==> src/rtl/rvga_types.sv <==
// ---------------------------------------------------------------------------
// rvga_types -- constants shared across the register-slice datapath blocks.
//
// Contents:
//   DEFAULT_WIDTH : default data bits per beat for pipe_reg / pipe_stage.
//
// Holds constants only; the pipeline blocks declare no types of their own.
// ---------------------------------------------------------------------------
package rvga_types;

  localparam int unsigned DEFAULT_WIDTH = 32;

endpackage : rvga_types

==> src/rtl/pipe_stage.sv <==
// ---------------------------------------------------------------------------
// pipe_stage -- one register stage of the pipe_reg elastic pipeline.
//
// Holds a valid bit and a data word. When the stage is ready (load_en) it
// takes the upstream valid, and takes the upstream data only if that valid is
// set, so a bubble moving through leaves the stale word in place. Flush clears
// the valid bit and wins over any load; the data word is never cleared except
// by reset.
//
// Ports:
//   clk     : clock, rising edge
//   rst_n   : asynchronous active-low reset (clears vld and dat)
//   flush   : discard the held beat on this edge
//   load_en : stage readiness; the stage captures its upstream this edge
//   up_vld  : valid of the upstream source (pipe input or previous stage)
//   up_dat  : data of the upstream source
//   vld     : registered valid bit
//   dat     : registered data word
// ---------------------------------------------------------------------------
module pipe_stage #(
  parameter int WIDTH = rvga_types::DEFAULT_WIDTH
) (
  input  logic             clk,
  input  logic             rst_n,
  input  logic             flush,
  input  logic             load_en,
  input  logic             up_vld,
  input  logic [WIDTH-1:0] up_dat,
  output logic             vld,
  output logic [WIDTH-1:0] dat
);

  // NOTE: sequential state uses non-blocking (<=) so every stage samples the
  // pre-edge value of its neighbour; blocking here would let a beat race
  // through several stages in one edge.
  // NOTE: the data word is reset as well as the valid bit so data_o reads 0
  // out of reset; this is a handful of flops, not a memory, so the reset is
  // cheap and never blocks RAM inference.
  always_ff @(posedge clk or negedge rst_n) begin
    if (!rst_n) begin
      vld <= 1'b0;
      dat <= '0;
    end else if (flush) begin
      vld <= 1'b0;
    end else if (load_en) begin
      vld <= up_vld;
      if (up_vld) begin
        dat <= up_dat;
      end
    end
  end

endmodule : pipe_stage

==> src/rtl/pipe_reg.sv <==
// ---------------------------------------------------------------------------
// pipe_reg -- DEPTH-stage valid/ready register pipeline with flush.
//
// Stage 0 faces the upstream sender, stage DEPTH-1 drives the outputs. The
// ready chain is combinational from ready_i back to ready_o, so an empty
// stage anywhere lets everything upstream of it advance (no bubble penalty)
// and a full pipe still moves one beat per cycle while ready_i is high.
//
// Parameters:
//   WIDTH : data bits per beat (>= 1)
//   DEPTH : number of register stages (>= 1)
//
// Ports:
//   clk_i   : clock, rising edge
//   rst_ni  : asynchronous active-low reset; release must be synchronous
//   flush_i : discard all held beats; the beat on data_i is not accepted
//   v_i     : upstream beat valid
//   data_i  : upstream beat data
//   ready_o : pipe accepts the upstream beat this cycle
//   v_o     : downstream beat valid
//   data_o  : downstream beat data
//   ready_i : downstream accepts the beat
//   count_o : number of occupied stages (registered, not flush-masked)
// ---------------------------------------------------------------------------
module pipe_reg #(
  parameter int WIDTH = rvga_types::DEFAULT_WIDTH,
  parameter int DEPTH = 2
) (
  input  logic                       clk_i,
  input  logic                       rst_ni,
  input  logic                       flush_i,
  input  logic                       v_i,
  input  logic [WIDTH-1:0]           data_i,
  output logic                       ready_o,
  output logic                       v_o,
  output logic [WIDTH-1:0]           data_o,
  input  logic                       ready_i,
  output logic [$clog2(DEPTH+1)-1:0] count_o
);

  localparam int CW = $clog2(DEPTH + 1);

  if (DEPTH < 1) begin : g_bad_depth
    $error("pipe_reg: DEPTH must be at least 1");
  end

  logic [DEPTH-1:0] vld;
  logic [WIDTH-1:0] dat [DEPTH];
  logic [DEPTH-1:0] up_vld;
  logic [WIDTH-1:0] up_dat [DEPTH];
  logic [DEPTH:0]   rdy;

  // A stage can load when it is empty or when the stage after it is loading
  // (i.e. its beat moves on this same edge). Evaluated in one process so the
  // backward chain is a single combinational sweep from ready_i.
  // NOTE: every bit of rdy is given a default before the loop so no path
  // leaves a bit unassigned, which would otherwise infer a latch.
  always_comb begin
    rdy        = '0;
    rdy[DEPTH] = ready_i;
    for (int k = DEPTH - 1; k >= 0; k--) begin
      rdy[k] = !vld[k] || rdy[k+1];
    end
  end

  for (genvar k = 0; k < DEPTH; k++) begin : g_stage
    if (k == 0) begin : g_head
      assign up_vld[k] = v_i;
      assign up_dat[k] = data_i;
    end else begin : g_body
      assign up_vld[k] = vld[k-1];
      assign up_dat[k] = dat[k-1];
    end

    pipe_stage #(
      .WIDTH (WIDTH)
    ) u_stage (
      .clk     (clk_i),
      .rst_n   (rst_ni),
      .flush   (flush_i),
      .load_en (rdy[k]),
      .up_vld  (up_vld[k]),
      .up_dat  (up_dat[k]),
      .vld     (vld[k]),
      .dat     (dat[k])
    );
  end

  // Handshake outputs are masked during flush: nothing enters and nothing is
  // handed downstream on an edge that is about to discard the contents.
  assign ready_o = rdy[0] && !flush_i;
  assign v_o     = vld[DEPTH-1] && !flush_i;
  assign data_o  = dat[DEPTH-1];

  // Occupancy reflects the registered valid bits, so it still shows the
  // pre-flush count during the flush cycle and drops to 0 after the edge.
  assign count_o = CW'($countones(vld));

endmodule : pipe_reg

==> config.mk <==
export PLATFORM = ihp-sg13g2
export DESIGN_NAME = pipe_reg
export DESIGN_NICKNAME = d
export VERILOG_FILES = /design/src/rtl/rvga_types.sv /design/src/rtl/pipe_stage.sv /design/src/rtl/pipe_reg.sv
export SDC_FILE = /design/constraint.sdc
export NUM_CORES = 1
export LEC_CHECK = 0
export BUFFER_PORTS_ARGS = -buffer_cell sg13g2_buf_2
export CORE_ASPECT_RATIO = 1.2
export CORE_UTILIZATION = 40
export CTS_CLUSTER_SIZE = 4
export DETAILED_ROUTE_END_ITERATION = 7
export GPL_ROUTABILITY_DRIVEN = 0
export PLACE_DENSITY_LB_ADDON = 0.05
export SYNTH_ARGS = -nofsm -noshare
export SYNTH_HDL_FRONTEND = slang
export SYNTH_SLANG_ARGS = --single-unit
==> constraint.sdc <==
create_clock -name clk_i -period 1 [get_ports clk_i]
set_input_delay 0.1 -clock clk_i [delete_from_list [all_inputs] [get_ports clk_i]]
set_output_delay 0.1 -clock clk_i [all_outputs]
set_load 0.02 [all_outputs]
* After elaboration in Yosys (flattened, before gate mapping)
Index checks and enable logic that the tools add are counted.
** Cells by class
- $add $sub $neg :: 1
- Reduce and logical (&&, ||, !) cells :: 11
- Muxes and demuxes :: 4
- Bitwise logic cells :: 1
** Operator list (number)
- 3-bit AND reduction :: 2
- 1-bit two-way mux :: 4
- 2-bit nonzero test :: 2
- 1-bit zero test :: 3
- 1-bit by 1-bit adder with 2-bit output :: 1
- 1-bit logical AND :: 2
- 1-bit logical OR :: 2
- 1-bit inverter :: 1
** Storage, ports and cells
- Logic and storage cells :: 21
- Register bits after elaboration :: 66
- Output and inout bits :: 36
- Input port bits :: 37

* Depth between registers and ports, before layout
Gate-level depths: netlist of run 1.
- Depth in word-level cells :: 5
- Mapped depth :: 5
- Depth with buffers taken out :: 3

* By module
From an unflattened synthesis of run 1, not the netlist that was laid out.
** Unflattened totals
- Cell total of the unflattened synthesis :: 152
- Area total of the unflattened synthesis :: 4704.7 µm²
** By module, submodules not included
- pipe_stage :: cells each 73, area an instance 2320.6 µm², sequential area each 1616.6 µm², times used 2
- pipe_reg :: cells each 6, area an instance 63.5 µm², sequential area each 0.0 µm², times used 1

* Worst setup path after synthesis of run 1
OpenSTA, ideal clock, no wires.
- Path type :: reg-to-reg
- From :: register g_stage[0].u_stage.vld
- To :: register g_stage[0].u_stage.dat[10]
- Stages on the path, launching flop included :: 6
- Arrival :: 0.737 ns
- Buffers on the path :: 2
- Path slack :: 0.142 ns
- Cells stage by stage :: dfrbpq_1 -> nand3b_1 -> nand3b_1 -> buf_8 -> buf_16 -> mux2_1
** On the way
- Cells in the longest elaborated chain, start to end :: 3
** RTL lines
- from (decl) :: RTL line pipe_stage.sv:29 : output logic vld,
- from (signal assigned) :: RTL line pipe_stage.sv:46 : vld <= up_vld;
- 1-bit zero test :: RTL line pipe_reg.sv:62 : rdy[k] = !vld[k] || rdy[k+1];
- 1-bit logical OR :: RTL line pipe_reg.sv:62
- 3-bit AND reduction (no source line)
- to (signal assigned) :: RTL line pipe_stage.sv:48 : dat <= up_dat;
- to (decl) :: RTL line pipe_stage.sv:30 : output logic [WIDTH-1:0] dat
Every way passes these cells.
A chain may end at the register's enable or synchronous reset.

* Worst setup path in the final report of run 1
- From :: register g_stage[1].u_stage.vld
- To :: output ready_o
** On the way
- Cells in the longest elaborated chain, start to end :: 4
** RTL lines
- from (decl) :: RTL line pipe_stage.sv:29
- from (signal assigned) :: RTL line pipe_stage.sv:46
- 1-bit zero test :: RTL line pipe_reg.sv:62
- 1-bit logical OR (2 in series) :: RTL line pipe_reg.sv:62
- 1-bit logical AND :: RTL line pipe_reg.sv:91 : assign ready_o = rdy[0] && !flush_i;
- to (decl) :: RTL line pipe_reg.sv:34 : output logic ready_o,
Every way passes these cells.

==> impl_metrics.yaml, run 1 <==
synthesis:
  syn_area_mm2: 0.004993
  syn-num-nets: 219
  syn_avg_cell_area_um2: 27.44
  synth.yosys.seq_area_share_pct: 64.75
  synth_cells: 182
  ys_types: 14
  synth_warnings: 1
  ys_ff_latch: 66
drt:
  drt_first_iter_violations: 57
  wl_per_cell_um: 27.90
  top_layer: "Metal4"
  routed_wl_mm: 8.734
  drc: 0
  route.vias.total: 1654
  wl_metal2_mm: 5.033
  drtAntennaViolNets: 0
  drt_first_pass_iters: 4
  metal4WireLength_um: 16
  wl_metal3_mm: 3.684
  routed_via_density: 5.284
pwr:
  worst_ir_drop_vdd_mv: 11.16
  p_leak_uw: 0.4097
  fin_total_pwr_uw: 7661
  power_density_mw_per_mm2: 1157
floorplan:
  nWellTaps: 0
  die_area_mm2: 0.02156
  die_w_um: 137.0
  io_pins: 73
  start_util_pct: 40.76
  core_mm2: 0.01225
  die_height_um: 157.4
  rows: 32
run:
  cap_violations: 0
sta:
  slew_violations: 0
  hold_violations: 0
  finalWorstSetupSlack_ns: -0.01059
  rsz0062_at_grt: "yes"
  finalSetupTns_ns: -0.01059
  setup_viol_count_final: 1
  fin_crit_ns: 1.011
  fanout_violations: 1
  skew_ns: 0.004195
  tightest_slew_ns: 0.2278
  fmax_mhz: 989.5
  min_period_over_period_pct: 101.1
  max_slew_margin_pct: 90.92
critical_path:
  crit_arrival_ns: 0.91
  critical_path_required_ns: 0.90
  crit_path_start_kind: "register"
  cp_cell_sequence: "nand3b_1 > buf_2 > nor2b_2 > buf_8"
  max_stage_delay_ns: 0.20
  endpoint_kind: "output pin"
  crit_slowest_cell: "dfrbpq_2"
  crit_type: "register to output pin"
  path_max_fanout: 3
final_layout:
  diodes: 0
  seqCellArea_mm2: 0.003235
  multiInputGateArea_mm2: 0.001281
  layout_commonest_cell: "buf_2"
  nFillCells: 651
  layout_common_cells: "82 x buf_2, 65 x dfrbpq_1, 62 x mux2_1"
  final_nets: 338
  drive_above_1_share_pct: 37.06
  area_delta_synth_final_pct: 32.56
  stdcell_count: 313
place:
  io_buffers: 72
  dpl.hpwl_mm: 6.235
  dp.cells: 239
global_route:
  grt_max_degree: 17
  antenna_found_initial: 0
  grt_pass1_wl_mm: 13.54
  grt_usage_pct: 5.952
  grt_overflow_total: 0
  grt_pass1_vias: 1932
clocking:
  cts-htree-levels: 4
  cts_tree: "built"
  clk_pin_slew_ns: 0.03
  clock_sink_count: 66
  cts_max_path_buffers: 2
  clk_latency_ns: 0.33
  cts_root_buf: "buf_4"
  cts_made_buffers: 17
run_status:
  status: "finished, violations left"
  violations: "max-fanout violations, negative setup slack"
min_path:
  hold_class: "input pin to async pin"
[per-layer routing]
| layer | up-vias | track usage (%) |
|---|---|---|
| Metal5 | - | 0 |
| Metal4 | 0 | 0 |
| Metal3 | 4 | 8.996 |
| Metal2 | 750 | 15.83 |
| Metal1 | 900 | - |
[stage by stage]
| step | utilization (%) | setup WS [ns] | hold WS [ns] | area, um2 |
|---|---|---|---|---|
| CTS | 53.38 | -0.006733 | 0.01982 | 6539 |
| global route | 54.03 | -0.06851 | 0.003369 | 6619 |
| global placement | 44.43 | 0.07065 | 0.2500 | 5443 |
| detailed placement | 44.43 | 0.02370 | 0.2614 | 5443 |
| floorplan | - | 0.1417 | 0.1527 | 4993 |
| finish | 54.03 | -0.01059 | 0.03383 | 6619 |
[cells by family after synthesis]
kind of cell | Yosys count | share of synthesized area, %
buffers and inverters | 42 | 9.775
DFF | 66 | 64.75
xor gates and xnor gates | 1 | 0.2907
AOI/OAI and AO/OA | 2 | 0.3634
and+or+nand+nor | 7 | 1.490
muxes | 64 | 23.33
[cells in the mapped netlist]
cell	instances	share of area [%]
a21oi_1	2	0.36
and2_1	1	0.18
buf_1	32	4.7
buf_16	3	2.7
buf_4	1	0.29
buf_8	4	1.9
dfrbpq_1	66	65
inv_1	2	0.22
mux2_1	62	23
mux2_2	2	0.80
nand2b_1	1	0.18
nand3b_1	3	0.76
nor2b_1	2	0.36
xor2_1	1	0.29
[worst max-delay path, delay by kind of cell (launching register included)]
family | cells | cell delay [ns]
buf+inv | 2 | 0.18
flops | 1 | 0.20
simple gates | 2 | 0.20
[what timing repair did]
| action | in CTS | in global routing |
|---|---|---|
| hold buffers | 35 | 0 |
| pin swaps | 2 | 3 |
| cloned | 0 | 0 |
| hold endpoints to repair | 34 | 0 |
| gates resized for setup | 3 | 13 |
| setup buffers | 7 | 2 |
| setup endpoints to repair | 2 | 38 |
[sequential cells by signal (all words and copies together), names as in the netlist]
signal,count
g_stage.u_stage.vld,2
g_stage.u_stage.dat,64
[final timing paths]
check                      slack (ns)  cells past startpoint                              startpoint                                      to
min in group clk_i               0.24                      4                                 flush_i  g_stage[0].u_stage.dat[31]$_DFFE_PN0P_
min reg2reg                      0.31                      1  g_stage[0].u_stage.dat[29]$_DFFE_PN0P_  g_stage[1].u_stage.dat[29]$_DFFE_PN0P_
max reg2reg                      0.02                      9      g_stage[1].u_stage.vld$_DFFE_PN0P_      g_stage[0].u_stage.vld$_DFFE_PN0P_
max in group asynchronous        0.67                      2                                  rst_ni   g_stage[0].u_stage.dat[1]$_DFFE_PN0P_
max                             -0.01                      4      g_stage[1].u_stage.vld$_DFFE_PN0P_                                 ready_o
min                              0.03                      1                                  rst_ni   g_stage[1].u_stage.dat[6]$_DFFE_PN0P_
[power breakdown]
part | switching, uW | internal, uW | total (uW)
combinational | 509 | 654 | 1160
clock | 761 | 1250 | 2010
sequential | 199 | 4290 | 4490
total | 1470 | 6190 | 7660
[area by class of cell]
class / instances / share of cell area (%)
clock buffer: 17 / 5.921
clock inverter: 14 / 1.151
inverter: 2 / 0.1645
multi-input combinational: 74 / 19.35
sequential: 66 / 48.88
timing repair buffer: 140 / 24.53
Note: power is estimated with default switching activity, not from simulation.
==> run 2, diff against run 1 <==
PLACE_DENSITY_LB_ADDON = default   (was 0.05)
==> impl_metrics.yaml, run 2 (synthesis gave the netlist of run 1 again) <==
run_status:
  status: "finished, violations left"
  violations: "max-fanout violations"
pwr:
  power_frac_clock_pct: 26.0
  combPwrFrac_pct: 15.0
  seq_power_share_pct: 59.0
  worst_ir_drop_vdd_mv: 7.872
  fin_total_pwr_uw: 7598
  power_density_mw_per_mm2: 1161
  swShare_pct: 18.62
  p_leak_uw: 0.4158
  p_int_uw: 6183
  p_sw_uw: 1415
floorplan:
  io_pins: 73
  rows: 32
  core_mm2: 0.01225
  die_w_um: 137.0
  nWellTaps: 0
  die_height_um: 157.4
  die_area_mm2: 0.02156
  start_util_pct: 40.76
global_route:
  grt_overflow_total: 0
  grt_usage_pct: 5.454
  antenna_found_initial: 0
  grt_max_degree: 17
  grt_pass1_vias: 1874
  grt_pass1_wl_mm: 12.61
sta:
  max_slew_margin_pct: 91.22
  hold_violations: 0
  fmax_mhz: 1065
  holdWs_ns: 0.02652
  rsz0062_at_grt: "yes"
  finalWorstSetupSlack_ns: 0.06136
  min_period_over_period_pct: 93.86
  fin_crit_ns: 0.9386
  tightest_slew_ns: 0.2201
  setup_viol_count_final: 0
  slew_violations: 0
  skew_ns: 0.001684
  fanout_violations: 1
drt:
  routed_via_density: 5.153
  drt_first_pass_iters: 3
  drt_first_iter_violations: 64
  route.vias.total: 1587
  drtAntennaViolNets: 0
  wl_per_cell_um: 26.28
  routed_wl_mm: 8.093
  drc: 0
critical_path:
  cp-endpoint: "ready_o"
  crit_cells: 3
  critical_path_required_ns: 0.90
  cp_top_family: "simple AND/OR/NAND/NOR gates"
  max_stage_delay_ns: 0.19
  rrSetupSlack_ns: 0.08
  r2r_end: "g_stage[0].u_stage.dat[31]$_DFFE_PN0P_"
  endpoint_kind: "output pin"
  r2r-start: "g_stage[0].u_stage.vld$_DFFE_PN0P_"
  cp_cell_sequence: "nand3b_1 > nor2b_2 > buf_8"
  cp_num_buf_inv: 1
  reg2regPathDepth: 5
  path_max_fanout: 3
  crit_path_start_kind: "register"
  crit_type: "register to output pin"
  crit_arrival_ns: 0.84
  startpoint: "g_stage[0].u_stage.vld$_DFFE_PN0P_"
  crit_slowest_cell: "dfrbpq_1"
clocking:
  clk_pin_slew_ns: 0.03
  cts_max_path_buffers: 2
  clk_latency_ns: 0.32
  clock_sink_count: 66
  cts_made_buffers: 17
  cts_root_buf: "buf_4"
  cts_tree: "built"
  cts-htree-levels: 4
final_layout:
  top_regs: "g_stage.u_stage.dat (64), g_stage.u_stage.vld (2)"
  layout_commonest_cell: "buf_2"
  final_nets: 333
  top_register: "g_stage.u_stage.dat"
  area_delta_synth_final_pct: 31.03
  drive_above_1_share_pct: 35.39
  diodes: 0
  largest_reg_flops: 64
  layout_common_cells: "77 x buf_2, 65 x dfrbpq_1, 62 x mux2_1"
place:
  dpl.hpwl_mm: 6.089
  io_buffers: 72
  pre_cts_slack_ns: 0.01643
min_path:
  hold_class: "input pin to async pin"
run:
  cap_violations: 0
## run 2: cell count changes in the layout (fill, tap and decap cells not counted), sizes merged
| cell | previous run | this run |
|---|---|---|
| buf | 122 | 117 |
## run 2: area by class of cell
class,count,area [um2]
Clock buffer,17,391.9
Clock inverter,14,76.20
Fill cell,646,5708
Inverter,2,10.89
Multi-Input combinational cell,74,1276
Sequential cell,66,3235
Timing Repair Buffer,135,1553
## run 2: through the flow
| stage | setup TNS [ns] | std cells | cell area [um2] | utilization [%] |
|---|---|---|---|---|
| after CTS | 0 | 308 | 6494 | 53.01 |
| after global routing | -0.02915 | 308 | 6543 | 53.41 |
| after floorplan | 0 | 182 | 4993 | - |
| after global placement | 0 | 241 | 5447 | 44.46 |
| final | 0 | 308 | 6543 | 53.41 |
| after detailed placement | 0 | 241 | 5447 | 44.46 |
## run 2: power groups by stage
stage | Combinational [uW] | Clock, uW | Sequential, uW
after floorplan | 802 | 0 | 4440
after global placement | 1040 | 0 | 4520
after detailed placement | 1060 | 0 | 4530
after CTS | 1150 | 2020 | 4500
after global routing | 1230 | 2150 | 4540
final | 1140 | 1980 | 4480
## run 2: repair_timing
item / in CTS / in global routing
setup buffers: 1 / 0
pin swaps: 1 / 2
resized for setup: 0 / 9
gates cloned: 0 / 0
hold buffers: 35 / 0
hold endpoints to repair: 34 / 0
endpoints found under the setup margin: 1 / 28
## run 2: how the worst min path moves through the flow
stage	from	endpoint	slack, ns	cells past startpoint
floorplan	flush_i	g_stage[0].u_stage.vld$_DFFE_PN0P_	0.15	1
detailed placement	flush_i	g_stage[1].u_stage.vld$_DFFE_PN0P_	0.26	2
global route	rst_ni	g_stage[1].u_stage.dat[31]$_DFFE_PN0P_	0.01	1
finish	rst_ni	g_stage[1].u_stage.dat[31]$_DFFE_PN0P_	0.03	1
global placement	flush_i	g_stage[0].u_stage.vld$_DFFE_PN0P_	0.26	2
CTS	rst_ni	g_stage[1].u_stage.dat[31]$_DFFE_PN0P_	0.02	1
## run 2: metal layers
layer / vias up / share of wire [%] / track usage (%) / routed length (um)
Metal2: 698 / 58 / 14.55 / 4728
Metal3: 0 / 42 / 8.210 / 3364
Metal4: 0 / 0 / 0 / 0
Metal5: - / 0 / 0 / 0
Metal1: 889 / - / - / -
